## src/rtl/cpu_defs_pkg.sv

```systemverilog
// Shared definitions for the CPU pipeline slice: MEM-stage FSM encoding,
// default datapath widths and the word-alignment helper.
package cpu_defs_pkg;

  // Default datapath widths
  localparam int DEF_DATA_W = 32;
  localparam int DEF_REG_W  = 5;

  // Low address bits that must be zero for a word access
  localparam logic [1:0] ALIGN_MASK = 2'b11;

  // MEM-stage states
  typedef enum logic [1:0] {
    ST_IDLE = 2'd0,
    ST_WAIT = 2'd1,
    ST_RESP = 2'd2
  } mem_state_t;

  // True when the byte address is not word aligned
  function automatic logic addr_misaligned(input logic [1:0] addr_lsb);
    return (addr_lsb & ALIGN_MASK) != 2'b00;
  endfunction

endpackage

```

## src/rtl/mem_timeout_counter.sv

```systemverilog
// Wait-cycle counter for the MEM stage. Built only when MEM_TIMEOUT_EN is
// defined. expired is asserted during the TIMEOUT_CYCLES-th enabled cycle
// after a clear, so an unanswered request is held exactly TIMEOUT_CYCLES cycles.
`ifdef MEM_TIMEOUT_EN
module mem_timeout_counter #(
  parameter int TIMEOUT_CYCLES = 16
) (
  input  logic clk,
  input  logic reset,
  input  logic clear,
  input  logic enable,
  output logic expired
);

  localparam int CNT_W = $clog2(TIMEOUT_CYCLES + 1);

  logic [CNT_W-1:0] count_reg;

  // Count enabled cycles since the last clear; stop once expired
  always_ff @(posedge clk or posedge reset) begin
    if (reset) begin
      count_reg <= '0;
    end else if (clear) begin
      count_reg <= '0;
    end else if (enable && !expired) begin
      count_reg <= count_reg + 1'b1;
    end
  end

  assign expired = enable && (count_reg == CNT_W'(TIMEOUT_CYCLES - 1));

endmodule
`endif

```

## src/rtl/mem_access_stage.sv

```systemverilog
// MEM pipeline stage: turns the EX ALU result into a data-memory req/ack
// access (LW/SW) or passes it straight through, and hands a one-cycle
// result to WB. EX is stalled (ex_ready low) whenever the stage is busy.
// Optional feature macro: MEM_TIMEOUT_EN (abandon a request that is not
// acknowledged within TIMEOUT_CYCLES wait cycles and report an error).
module mem_access_stage
  import cpu_defs_pkg::*;
#(
  parameter int DATA_W         = DEF_DATA_W,
  parameter int REG_W          = DEF_REG_W,
  parameter int TIMEOUT_CYCLES = 16
) (
  input  logic              clk,
  input  logic              reset,
  input  logic              flush,
  input  logic              ex_valid,
  output logic              ex_ready,
  input  logic [DATA_W-1:0] ex_alu_result,
  input  logic [DATA_W-1:0] ex_store_data,
  input  logic [REG_W-1:0]  ex_rd,
  input  logic              ex_mem_read,
  input  logic              ex_mem_write,
  input  logic              ex_reg_write,
  output logic              dmem_req,
  output logic              dmem_we,
  output logic [DATA_W-1:0] dmem_addr,
  output logic [DATA_W-1:0] dmem_wdata,
  input  logic              dmem_ack,
  input  logic [DATA_W-1:0] dmem_rdata,
  output logic              wb_valid,
  output logic [DATA_W-1:0] wb_data,
  output logic [REG_W-1:0]  wb_rd,
  output logic              wb_reg_write,
  output logic              wb_error
);

  mem_state_t        state_reg, state_next;

  // Request side: held stable for the whole WAIT phase
  logic [DATA_W-1:0] addr_reg, addr_next;
  logic [DATA_W-1:0] wdata_reg, wdata_next;
  logic              we_reg, we_next;
  logic [REG_W-1:0]  rd_reg, rd_next;
  logic              reg_write_reg, reg_write_next;
  logic              flushed_reg, flushed_next;

  // Response side: holds the last result presented to WB
  logic [DATA_W-1:0] wb_data_reg, wb_data_next;
  logic [REG_W-1:0]  wb_rd_reg, wb_rd_next;
  logic              wb_reg_write_reg, wb_reg_write_next;
  logic              wb_error_reg, wb_error_next;

  logic accept;
  logic is_mem_op;
  logic misaligned;
  logic timeout_hit;

  assign accept     = ex_valid && (state_reg == ST_IDLE) && !flush;
  assign is_mem_op  = ex_mem_read || ex_mem_write;
  assign misaligned = addr_misaligned(ex_alu_result[1:0]);

`ifdef MEM_TIMEOUT_EN
  logic wait_entry;

  // Counter restarts on every entry into WAIT
  assign wait_entry = accept && is_mem_op && !misaligned;

  mem_timeout_counter #(
    .TIMEOUT_CYCLES(TIMEOUT_CYCLES)
  ) u_timeout (
    .clk    (clk),
    .reset  (reset),
    .clear  (wait_entry),
    .enable (state_reg == ST_WAIT),
    .expired(timeout_hit)
  );
`else
  // Without the timeout feature a request waits for its ack indefinitely
  assign timeout_hit = 1'b0;

  // TIMEOUT_CYCLES only shapes timeout builds; referenced here so both
  // builds share one parameter list without an unused-parameter warning
  if (TIMEOUT_CYCLES < 1) begin : g_timeout_param_unused
  end
`endif

  // State and datapath registers; reset abandons any in-flight request
  always_ff @(posedge clk or posedge reset) begin
    if (reset) begin
      state_reg        <= ST_IDLE;
      addr_reg         <= '0;
      wdata_reg        <= '0;
      we_reg           <= 1'b0;
      rd_reg           <= '0;
      reg_write_reg    <= 1'b0;
      flushed_reg      <= 1'b0;
      wb_data_reg      <= '0;
      wb_rd_reg        <= '0;
      wb_reg_write_reg <= 1'b0;
      wb_error_reg     <= 1'b0;
    end else begin
      state_reg        <= state_next;
      addr_reg         <= addr_next;
      wdata_reg        <= wdata_next;
      we_reg           <= we_next;
      rd_reg           <= rd_next;
      reg_write_reg    <= reg_write_next;
      flushed_reg      <= flushed_next;
      wb_data_reg      <= wb_data_next;
      wb_rd_reg        <= wb_rd_next;
      wb_reg_write_reg <= wb_reg_write_next;
      wb_error_reg     <= wb_error_next;
    end
  end

  // Next-state and register-update logic
  always_comb begin
    state_next        = state_reg;
    addr_next         = addr_reg;
    wdata_next        = wdata_reg;
    we_next           = we_reg;
    rd_next           = rd_reg;
    reg_write_next    = reg_write_reg;
    flushed_next      = flushed_reg;
    wb_data_next      = wb_data_reg;
    wb_rd_next        = wb_rd_reg;
    wb_reg_write_next = wb_reg_write_reg;
    wb_error_next     = wb_error_reg;

    case (state_reg)
      ST_IDLE: begin
        if (accept) begin
          if (is_mem_op && !misaligned) begin
            // Aligned load/store: launch the memory request.
            // Read wins when both read and write are flagged.
            state_next     = ST_WAIT;
            addr_next      = ex_alu_result;
            wdata_next     = ex_store_data;
            we_next        = ex_mem_write && !ex_mem_read;
            rd_next        = ex_rd;
            reg_write_next = ex_reg_write;
            flushed_next   = 1'b0;
          end else begin
            // Pass-through op, or a misaligned access reported as an error
            // without touching memory
            state_next        = ST_RESP;
            wb_data_next      = ex_alu_result;
            wb_rd_next        = ex_rd;
            wb_reg_write_next = ex_reg_write && !is_mem_op;
            wb_error_next     = is_mem_op;
          end
        end
      end

      ST_WAIT: begin
        // A flush cannot cancel the bus transfer; remember it so the
        // eventual result is silently dropped
        if (flush) begin
          flushed_next = 1'b1;
        end
        if (dmem_ack) begin
          if (flushed_reg || flush) begin
            state_next = ST_IDLE;
          end else begin
            state_next        = ST_RESP;
            wb_data_next      = we_reg ? addr_reg : dmem_rdata;
            wb_rd_next        = rd_reg;
            wb_reg_write_next = reg_write_reg && !we_reg;
            wb_error_next     = 1'b0;
          end
        end else if (timeout_hit) begin
          if (flushed_reg || flush) begin
            state_next = ST_IDLE;
          end else begin
            state_next        = ST_RESP;
            wb_data_next      = addr_reg;
            wb_rd_next        = rd_reg;
            wb_reg_write_next = 1'b0;
            wb_error_next     = 1'b1;
          end
        end
      end

      ST_RESP: begin
        state_next = ST_IDLE;
      end

      default: begin
        state_next = ST_IDLE;
      end
    endcase
  end

  assign ex_ready     = (state_reg == ST_IDLE);
  assign dmem_req     = (state_reg == ST_WAIT);
  assign dmem_we      = we_reg;
  assign dmem_addr    = addr_reg;
  assign dmem_wdata   = wdata_reg;
  assign wb_valid     = (state_reg == ST_RESP) && !flush;
  assign wb_data      = wb_data_reg;
  assign wb_rd        = wb_rd_reg;
  assign wb_reg_write = wb_reg_write_reg;
  assign wb_error     = wb_error_reg;

endmodule
```

## config.mk

```make
export PLATFORM = ihp-sg13g2
export DESIGN_NAME = mem_access_stage
export DESIGN_NICKNAME = d
export VERILOG_FILES = /design/src/rtl/cpu_defs_pkg.sv /design/src/rtl/mem_timeout_counter.sv /design/src/rtl/mem_access_stage.sv
export SDC_FILE = /design/constraint.sdc
export NUM_CORES = 1
export LEC_CHECK = 0
export BUFFER_PORTS_ARGS = -buffer_cell sg13g2_buf_2
export CORE_MARGIN = 24
export CORE_UTILIZATION = 29
export DETAILED_ROUTE_END_ITERATION = 8
export PLACE_DENSITY = 0.52
export SETUP_SLACK_MARGIN = 0.4
export SYNTH_ARGS = -nofsm -noshare
export SYNTH_HDL_FRONTEND = slang
export SYNTH_HIERARCHICAL = 1
export SYNTH_SLANG_ARGS = --single-unit
```

## constraint.sdc

```tcl
create_clock -name clk -period 3.6 [get_ports clk]
set_clock_uncertainty 0.2 [all_clocks]
set_input_delay 0.36 -clock clk [delete_from_list [all_inputs] [get_ports clk]]
set_output_delay 0.36 -clock clk [all_outputs]
set_load 0.01 [all_outputs]
```

==> results of run 1 <==
[stage by stage]
step	setup slack, ns	total power [mW]	std cells
6_report	1.64	4.91	784
5_1_grt	1.53	5.10	784
4_1_cts	1.60	4.95	782
3_5_place_dp	1.56	3.04	650
3_3_place_gp	1.58	3.03	650
2_1_floorplan	0.893	2.63	407
[layout by cell type (no fill, tap or decap)]
cell type / netlist / routed
nand3_1: 1 / 1
nand2b_1: 2 / 2
inv_1: 4 / 19
mux2_1: 112 / 112
dlygate4sd3_1: 0 / 70
and2_1: 3 / 3
nor2_2: 1 / 1
nor2_1: 2 / 2
nand3b_1: 1 / 1
a21o_1: 1 / 1
nor2b_1: 33 / 33
dfrbpq_1: 113 / 113
o21ai_1: 35 / 35
or2_1: 2 / 2
buf_8: 1 / 33
nor3_1: 1 / 1
nand2b_2: 1 / 1
nand2_1: 32 / 32
a21oi_1: 35 / 35
buf_1: 12 / 55
buf_16: 7 / 16
buf_2: 7 / 215
nor4_2: 1 / 1
[critical path, stage by stage]
cell           delay, ns
dlygate4sd3_1       0.36
buf_2               0.09
nor2_2              0.10
o21ai_1             0.09
a21oi_1             0.27
buf_1               0.27
buf_1               0.26
mux2_1              0.21
[cell type report]
class	instances	area, um2	share of cell area (%)
Sequential cell	113	5540	39.5
Clock buffer	49	1500	10.7
Multi-Input combinational cell	263	3370	24.0
Timing Repair Buffer	340	3490	24.9
Inverter	4	21.8	0.155
Clock inverter	15	81.6	0.583
[logic make-up (layout without fill, tap and decap cells)]
group,Yosys count,count (layout),synth area share [%]
buffers and inverters,31,408,5.45
AND/OR/NAND/NOR,80,80,7.30
AO/OA/AOI/OAI,71,71,6.88
flip-flops,113,113,58.8
multiplexers,112,112,21.6
[layer usage]
layer,vias up,part of all wire [%]
Metal1,2257,-
Metal4,0,0.49
Metal5,-,0
Metal3,25,49
Metal2,1947,51
[cell usage after synthesis, drive strengths merged]
| master | instances |
|---|---|
| a21oi | 35 |
| mux2 | 112 |
| or2 | 2 |
| nand2 | 32 |
| and2 | 3 |
| dfrbpq | 113 |
| a21o | 1 |
| nor4 | 1 |
| nand2b | 3 |
| nor2b | 33 |
| nand3b | 1 |
| nor2 | 3 |
| nand3 | 1 |
| inv | 4 |
| nor3 | 1 |
| o21ai | 35 |
| buf | 27 |
[power groups by stage]
stage	logic, mW	registers (mW)	clock network [mW]
after floorplan	0.308	2.32	0
after global placement	0.745	2.29	0
after detailed placement	0.750	2.29	0
after CTS	0.802	2.28	1.86
after global routing	0.859	2.31	1.93
final	0.790	2.28	1.84
[timing repair]
| action | in CTS | in global routing |
|---|---|---|
| resized for setup | 0 | 0 |
| endpoints found under the hold margin | 67 | 2 |
| hold buffers | 68 | 2 |
[worst paths after layout]
kind | start | cells after the start | endpoint | slack (ns)
worst max-delay path | ex_mem_read | 8 | wb_data[26] | 1.64
worst max register to register | state_reg[1] | 7 | dmem_wdata[17] | 1.78
worst min-delay path | ex_alu_result[3] | 2 | dmem_addr[3] | 0.02
min in group asynchronous | reset | 2 | dmem_wdata[22] | 0.19
max in group asynchronous | reset | 5 | wb_data[8] | 2.32
worst min register to register | dmem_addr[1] | 1 | dmem_addr[1] | 0.10
==> qor_table.md, run 1 <==
| Stage | Result | Reported |
| --- | --- | --- |
| status | Result of the run | complete, but fails checks |
| status | Failing checks | max-fanout violations |
| sta | Hold Vio Cnt, Final | 0 |
| synth | Mean cell area of the mapped netlist | 23.1 um2 |
| power and ir drop | Internal power contribution | 3.90 mW |
| route | Metal4 wire length | 123 um |
| global route | Total Routing Usage GR | 6.37% |
| synth | Post-Synthesis Cells | 407 |
| sta | Count of final setup violators | 0 |
| synth | Post-synthesis sequential element count | 113 |
| placed design | Global placement routability congestion | 0.613 |
| sta | F_max | 0.509 GHz |
| route | WL/cell | 32.1 um |
| worst setup path | Critical path data arrival time | 2.01 ns |
| route | Metal3 layer wire length in the routed design | 12.2 mm |
| global route | Overflow left after global routing | 0 |
| synth | Cell type with the largest total area after synthesis | dfrbpq_1 |
| cells and area | Filler cells | 1877 |
| clock tree | CTS Buf Count | 49 |
| sta | Post-Route Setup TNS | 0 ns |
| worst setup path | Worst EP required | 3.64 ns |
| floorplan | Die span in y | 228 um |
| synth | Sequential cell area fraction in the yosys report | 58.8% |
| floorplan | Number of placement rows | 47 |
| route | Antenna Violating Nets Remaining | 0 |
| power and ir drop | VDD IR-drop max | 3340 uV |
| sta | Final clock period utilization by the worst path | 54.6% |
| synth | Unique cell type count in the Yosys netlist | 22 |
| clock tree | TritonCTS clock tree | built |
| power and ir drop | Total power per unit cell area | 350 nW/um2 |
| floorplan | Total I/O pin count | 216 |
| floorplan | Die area | 52100 um2 |
| clock tree | Clock latency at the later pin of the worst-skew pair | 0.36 ns |
| cells and area | Final core utilization | 43.8% |
| sta | Final critical-path required period | 1.96 ns |
| global route | Vias in the first global route | 4805 |
| sta | Worst hold margin | 0.0239 ns |
| route | Remaining DRCs | 0 |
| sta | Pins over their slew limit | 0 |
| global route | Routing usage on Metal2 | 14.6% |
| clock tree | Clock tree buffer depth | 3 |
| global route | Metal3 Resource Use GR | 11.2% |
| floorplan | Floorplan Core Area | 32000 um2 |
| synth | Cell area after synthesis | 9420 um2 |
| route | WL Metal2 | 12.8 mm |
| cells and area | Area growth, synth to finish | 48.7% |
| route | Via count | 4229 |
| clock tree | Clk root buf | buf_8 |
| clock tree | Clock Sink Count | 113 |
| cells and area | # nets final | 880 |
| route | Detailed-routing iteration count for the pre-antenna-repair pass | 4 |
| placed design | Cell Area, Placed | 11300 um2 |
| worst setup path | Endpoint class of the critical path | register |
| placed design | Half-perimeter wire length after placement | 19.6 mm |
| global route | Routing layer with the top usage in global route | Metal2 |
| power and ir drop | Net Switching | 1.00 mW |
| cells and area | Number of inserted diodes | 0 |
| synth | Cells taking the most area after synthesis | dfrbpq_1 59%, mux2_1 22%, a21oi_1 3.4% |
| clock tree | Number of H-tree levels | 5 |
| synth | Yosys warnings | 3 |
| global route | Wire length of the first global-routing pass | 36.6 mm |
| sta | Setup repair after global routing missed its margin | false |
| sta | Slew HR | 87.3% |
| cells and area | Final design area excluding fillers | 14000 um2 |
| global route | Metal4 track utilization from global routing | 0% |
| global route | Initial antenna violation count | 0 |
| placed design | Count of input and output buffers | 215 |
| power and ir drop | Sequential cell fraction of total power | 46.4% |
| power and ir drop | Share of total power in combinational logic | 16.1% |
| route | Drt via density | 5.39 |
| worst setup path | Worst Setup Path Type | input port to register |
| worst setup path | CP startpoint kind | input port |
| sta | Pin slew with the least headroom to its limit | 0.319 ns |
| floorplan | Starting Density | 29.4% |
| synth | Mapped Nets | 516 |
| sta | Max-fanout violation count | 1 |
| worst hold path | Worst hold path type | input port to register |
| worst setup path | CP max FO | 8 |
| power and ir drop | Total leakage power | 1250 nW |
| power and ir drop | Net switching fraction of the power | 20.4% |
| power and ir drop | Clock share of power | 37.5% |
| floorplan | Number of tap cells added at floorplan | 0 |
| synth | Portion of synthesized cell area occupied by the leading cell type | 58.8% |
| floorplan | Chip width | 228 um |
| route | Routed wire length | 25.1 mm |
| cells and area | Layout cell share with drive strength beyond 1 | 34.1% |
| global route | Pin count of the biggest net entering global routing | 17 |
| route | First-iteration detailed-routing DRC count | 156 |
| clock tree | Post-CTS setup-driven buffer insertion count | 0 |
| clock tree | Register clock-pin slew on the reported worst setup and hold paths | 0.02 ns |
| run | MaxCap Viol Count | 0 |
No activity file was read; power rests on OpenSTA's default activity.
==> inputs of run 2 (changes only) <==
clock period = 2 ns   (was 3.6 ns; I/O delays follow)
==> run 2 against run 1 <==
  * Power increased by 81%
  * Final cell count increased by 5.2%
  * The flow still finishes with violations (max-fanout violations)
  * Worst hold slack got worse by 0.0085 ns
==> qor_table.md, run 2 (synthesis gave the netlist of run 1 again) <==
| Stage | Result | Reported |
| --- | --- | --- |
| route | Routed wire length | 25.9 mm |
| floorplan | Number of placement rows | 47 |
| sta | Hold Vio Cnt, Final | 0 |
| cells and area | Filler cells | 1838 |
| clock tree | Clock Sink Count | 113 |
| power and ir drop | Total leakage power | 1230 nW |
| worst setup path | CP max stage cell | dlygate4sd3_1 |
| worst hold path | WHS Path Cells | 5 |
| route | Metal3 layer wire length in the routed design | 12.0 mm |
| route | WL Metal2 | 13.4 mm |
| route | Drt via density | 5.40 |
| sta | Max-fanout violation count | 1 |
| global route | Vias in the first global route | 5001 |
| route | Antenna Violating Nets Remaining | 0 |
| worst setup path | Worst EP required | 2.05 ns |
| worst setup path | Count of buffering cells on the critical path with inverters included | 4 |
| power and ir drop | Total power consumption of the routed design | 8.88 mW |
| worst hold path | Worst hold path type | input port to register |
| route | Detailed-routing iteration count for the pre-antenna-repair pass | 4 |
| power and ir drop | Total power per unit cell area | 609 nW/um2 |
| global route | Overflow left after global routing | 0 |
| worst setup path | Critical path cell sequence | dlygate4sd3_1 -> buf_2 -> or2_1 -> nor4_2 -> nand2b_2 -> buf_4 -> o21ai_1 -> dlygate4sd3_1 |
| sta | Slew HR | 89.1% |
| cells and area | # nets final | 921 |
| clock tree | Register clock-pin slew on the reported worst setup and hold paths | 0.02 ns |
| sta | Final clock period utilization by the worst path | 76.0% |
| route | Via count | 4452 |
| clock tree | Number of H-tree levels | 5 |
| route | WL/cell | 31.3 um |
| worst setup path | Worst Setup Path Type | input port to register |
| global route | Total Routing Usage GR | 6.60% |
| floorplan | Floorplan Core Area | 32000 um2 |
| sta | Pin slew with the least headroom to its limit | 0.274 ns |
| route | Metal4 wire length | 381 um |
| worst setup path | Critical path data arrival time | 1.57 ns |
| sta | Count of final setup violators | 0 |
| cells and area | Most frequent cells in the layout | 227 x buf_2, 113 x dfrbpq_1, 112 x mux2_1, 96 x dlygate4sd3_1, 55 x buf_1 |
| worst setup path | Most frequent cell on the critical path | dlygate4sd3_1 |
| sta | Pins over their slew limit | 0 |
| floorplan | Chip width | 228 um |
| status | Failing checks | max-fanout violations |
| placed design | Global placement routability congestion | 0.595 |
| worst setup path | Crit-path max cell delay | 0.38 ns |
| worst setup path | CP max FO | 7 |
| clock tree | TritonCTS clock tree | built |
| sta | Final critical-path required period | 1.52 ns |
| sta | Setup repair after global routing missed its margin | false |
| sta | F_max | 0.658 GHz |
| route | First-iteration detailed-routing DRC count | 135 |
| cells and area | Final instance count without filler cells | 825 |
| floorplan | Number of tap cells added at floorplan | 0 |
| floorplan | Total I/O pin count | 216 |
| cells and area | Layout cell share with drive strength beyond 1 | 34.3% |
| worst setup path | Worst path depth | 8 |
| placed design | Placed cell count | 663 |
| clock tree | Clock latency at the later pin of the worst-skew pair | 0.37 ns |
| cells and area | Final core utilization | 45.6% |
| clock tree | Clk root buf | buf_8 |
| sta | Worst hold margin | 0.0154 ns |
| worst setup path | Top Family by Delay on Critical Path | buffers and inverters |
| worst setup path | CP startpoint kind | input port |
| sta | Post-Route Setup TNS | 0 ns |
| floorplan | Die area | 52100 um2 |
| run | MaxCap Viol Count | 0 |
| cells and area | Area growth, synth to finish | 55.0% |
| clock tree | Clock tree buffer depth | 3 |
| power and ir drop | VDD IR-drop max | 10100 uV |
| worst setup path | Endpoint class of the critical path | register |
| cells and area | Most common cell after layout, fill and taps aside | buf_2 |
| floorplan | Starting Density | 29.4% |
| global route | Wire length of the first global-routing pass | 37.7 mm |
| placed design | Half-perimeter wire length after placement | 19.5 mm |
| global route | Pin count of the biggest net entering global routing | 17 |
| status | Result of the run | complete, but fails checks |
| global route | Initial antenna violation count | 0 |
| clock tree | CTS Buf Count | 49 |
| route | Remaining DRCs | 0 |
| cells and area | Number of inserted diodes | 0 |
| worst setup path | Length in cells of the worst reg-to-reg path | 6 |
| floorplan | Die span in y | 228 um |
| placed design | Count of input and output buffers | 215 |
## run 2: worst min-delay path, delay by kind of cell
kind | cells | cell delay, ns
mux | 1 | 0.11
buf+inv | 1 | 0.06
simple gates | 1 | 0.07
compound gates | 2 | 0.11
## run 2: repair_timing
action                                  CTS  global route
setup buffers                             1             1
endpoints found under the setup margin    1            63
hold buffers                             96             0
gates resized for setup                   0             7
hold endpoints to repair                110             0
## run 2: where the power goes
group	switching, mW	internal [mW]
logic	0.639	0.831
clock network	0.930	2.39
registers	0.242	3.85
total	1.81	7.07
## run 2: area by class of cell
type | count | area [um2] | share of cell area, %
inverter | 4 | 23.6 | 0.162
timing repair buffer | 381 | 4080 | 28.0
multi-input combinational | 263 | 3370 | 23.1
sequential | 113 | 5540 | 37.9
clock inverter | 15 | 81.6 | 0.560
clock buffer | 49 | 1500 | 10.3
## run 2: per-layer routing
metal | up-vias | share of wire (%) | GRT usage (%)
Metal5 | - | 0.023 | 0
Metal4 | 2 | 1.5 | 0.169
Metal3 | 47 | 47 | 11.1
Metal2 | 2073 | 52 | 15.6
Metal1 | 2330 | - | -
## run 2: final timing paths
path / start / endpoint / slack (ns)
worst max-delay path: flush / state_reg[0] / 0.48
worst min-delay path: dmem_rdata[29] / wb_data[29] / 0.02
worst max register to register: state_reg[1] / state_reg[0] / 0.54
worst min register to register: flushed_reg / flushed_reg / 0.11
max in group asynchronous: reset / dmem_addr[27] / 1.13
min in group asynchronous: reset / dmem_addr[3] / 0.09
## run 2: stage by stage
| step | worst slack, ns | area (um2) |
|---|---|---|
| 2_1_floorplan | 0.402 | 9420 |
| 3_3_place_gp | 0.424 | 11400 |
| 3_5_place_dp | 0.415 | 11400 |
| 4_1_cts | 0.403 | 14600 |
| 5_1_grt | 0.398 | 14600 |
| 6_report | 0.479 | 14600 |
==> inputs of run 3 (changes only) <==
PLACE_DENSITY = 0.54   (was 0.52)
clock period = 1.37 ns   (was 2 ns; I/O delays follow)
==> run 3 against run 2 <==
  * The flow finishes with violations (max-fanout violations, negative setup slack)
  * Design area increased by 28%
  * Power rose by 66%
  * Worst setup slack worse by 0.49 ns
  * Clock-buffer cell count unchanged
  * Sequential share of layout area down 7.6 points
  * Global-route usage grew 0.83 points
  * Final cell count grew 18%
  * First-iteration DRC count rose by 52%
  * Sequential cell count stayed put
  * Via count grew 15%
  * Routed wire length up 17%
  * Highest routed layer is now Metal4
==> qor_table.md, run 3 (synthesis gave the netlist of run 1 again) <==
| Stage | Result | Reported |
| --- | --- | --- |
| status | Result of the run | complete, but fails checks |
| status | Failing checks | max-fanout violations, negative setup slack |
| worst setup path | Critical path data arrival time | 1.42 ns |
| floorplan | Number of placement rows | 47 |
| route | Antenna Violating Nets Remaining | 0 |
| worst setup path | Worst Setup Path Type | register to register |
| sta | Count of final setup violators | 4 |
| sta | Final clock period utilization by the worst path | 101% |
| cells and area | Layout cell share with drive strength beyond 1 | 45.4% |
| floorplan | Die span in y | 228 um |
| global route | Wire length of the first global-routing pass | 42.8 mm |
| global route | Total Routing Usage GR | 7.43% |
| clock tree | Clock tree buffer depth | 3 |
| sta | Pin slew with the least headroom to its limit | 0.237 ns |
| cells and area | Final instance count without filler cells | 974 |
| global route | Vias in the first global route | 5457 |
| global route | Overflow left after global routing | 0 |
| sta | Final critical-path required period | 1.38 ns |
| route | Via count | 5106 |
| worst hold path | Worst hold path type | input port to register |
| cells and area | Final core utilization | 58.3% |
| sta | Max-fanout violation count | 1 |
| route | WL/cell | 31.1 um |
| route | Remaining DRCs | 0 |
| cells and area | Most frequent cells in the layout | 160 x buf_2, 135 x buf_1, 127 x buf_8, 112 x mux2_1, 107 x dlygate4sd3_1 |
| floorplan | Chip width | 228 um |
| placed design | Global placement routability congestion | 0.601 |
| sta | Final worst-path setup slack | -0.00914 ns |
| power and ir drop | Total leakage power | 1090 nW |
| clock tree | TritonCTS clock tree | built |
| cells and area | Area growth, synth to finish | 98.1% |
| worst setup path | CP max FO | 8 |
| sta | Pins over their slew limit | 0 |
| sta | Setup repair after global routing missed its margin | true |
| clock tree | Number of H-tree levels | 5 |
| placed design | Placed cell count | 674 |
| placed design | Cell Area, Placed | 11800 um2 |
| worst setup path | Worst EP required | 1.41 ns |
| route | Drt via density | 5.24 |
| clock tree | Register clock-pin slew on the reported worst setup and hold paths | 0.02 ns |
| clock tree | CTS Buf Count | 49 |
| route | Detailed-routing iteration count for the pre-antenna-repair pass | 4 |
| worst setup path | Endpoint class of the critical path | register |
| worst setup path | CP startpoint kind | register |
| sta | Hold Vio Cnt, Final | 0 |
| cells and area | Filler cells | 1479 |
| clock tree | Clock Sink Count | 113 |
| run | MaxCap Viol Count | 0 |
| floorplan | Total I/O pin count | 216 |
| cells and area | # nets final | 1070 |
| route | First-iteration detailed-routing DRC count | 205 |
| sta | Slew HR | 90.5% |
| cells and area | Final design area excluding fillers | 18700 um2 |
| power and ir drop | Total power per unit cell area | 789 nW/um2 |
| sta | F_max | 0.725 GHz |
| cells and area | Number of inserted diodes | 0 |
| global route | Initial antenna violation count | 0 |
| placed design | Half-perimeter wire length after placement | 20.1 mm |
| global route | Pin count of the biggest net entering global routing | 17 |
| floorplan | Die area | 52100 um2 |
| route | Routed wire length | 30.3 mm |
| cells and area | Most common cell after layout, fill and taps aside | buf_2 |
| power and ir drop | Total power consumption of the routed design | 14.7 mW |
| route | Metal3 layer wire length in the routed design | 13.0 mm |
| floorplan | Starting Density | 29.4% |
| route | Metal4 wire length | 701 um |
| floorplan | Number of tap cells added at floorplan | 0 |
| floorplan | Floorplan Core Area | 32000 um2 |
| placed design | Count of input and output buffers | 215 |
| clock tree | Clk root buf | buf_8 |
| route | WL Metal2 | 16.5 mm |
| power and ir drop | VDD IR-drop max | 20500 uV |
| clock tree | Clock latency at the later pin of the worst-skew pair | 0.36 ns |
## run 3: metal layers
| metal | GRT usage, % | vias up | share of wire [%] |
|---|---|---|---|
| Metal1 | - | 2643 | - |
| Metal3 | 11.7 | 84 | 43 |
| Metal4 | 0.212 | 0 | 2.3 |
| Metal2 | 18.6 | 2379 | 55 |
| Metal5 | 0 | - | 0 |
## run 3: where the power goes
part	switching, mW	total (mW)	internal, mW
registers	0.426	6.17	5.74
clock network	1.37	4.86	3.49
logic	1.25	3.69	2.45
total	3.05	14.7	11.7
## run 3: cell type report
class                           instances  area [um2]  area share, %
Sequential cell                       113        5670           30.4
Clock buffer                           49        1500           8.06
Inverter                                4        49.0          0.263
Clock inverter                         15        81.6          0.438
Multi-Input combinational cell        263        3480           18.6
Timing Repair Buffer                  530        7880           42.2
## run 3: through the flow
step | setup slack (ns) | hold WS [ns] | TNS, ns
finish | -0.00914 | 0.0704 | -0.0227
global route | -0.0609 | 0.0587 | -1.63
CTS | -0.000405 | 0.0305 | -0.000405
detailed placement | 0.0128 | 0.0874 | 0
global placement | 0.0125 | 0.0908 | 0
floorplan | 0.173 | 0.00900 | 0
## run 3: final timing paths
path / startpoint / slack, ns / endpoint / depth (start not counted)
worst max register to register: state_reg[1] / -0.009 / wb_data[10] / 9
worst min register to register: wb_rd[2] / 0.12 / wb_rd[2] / 1
max in group asynchronous: reset / 0.15 / wb_rd[3] / 5
worst max-delay path: state_reg[1] / -0.009 / wb_data[10] / 9
worst min-delay path: ex_valid / 0.07 / state_reg[1] / 6
min in group asynchronous: reset / 0.36 / dmem_wdata[3] / 3
## run 3: critical path, stage by stage, from the launching register on
cell	delay, ns
dfrbpq_2	0.18
buf_2	0.09
nand2b_2	0.13
buf_2	0.11
buf_8	0.08
buf_16	0.08
buf_16	0.08
buf_16	0.08
o21ai_1	0.11
mux2_1	0.12
## run 3: timing repair
| action | CTS | global route |
|---|---|---|
| endpoints found under the setup margin | 220 | 328 |
| hold buffers | 107 | 3 |
| setup buffers | 105 | 22 |
| pin swaps | 49 | 5 |
| gates resized for setup | 205 | 70 |
| hold endpoints to repair | 143 | 33 |
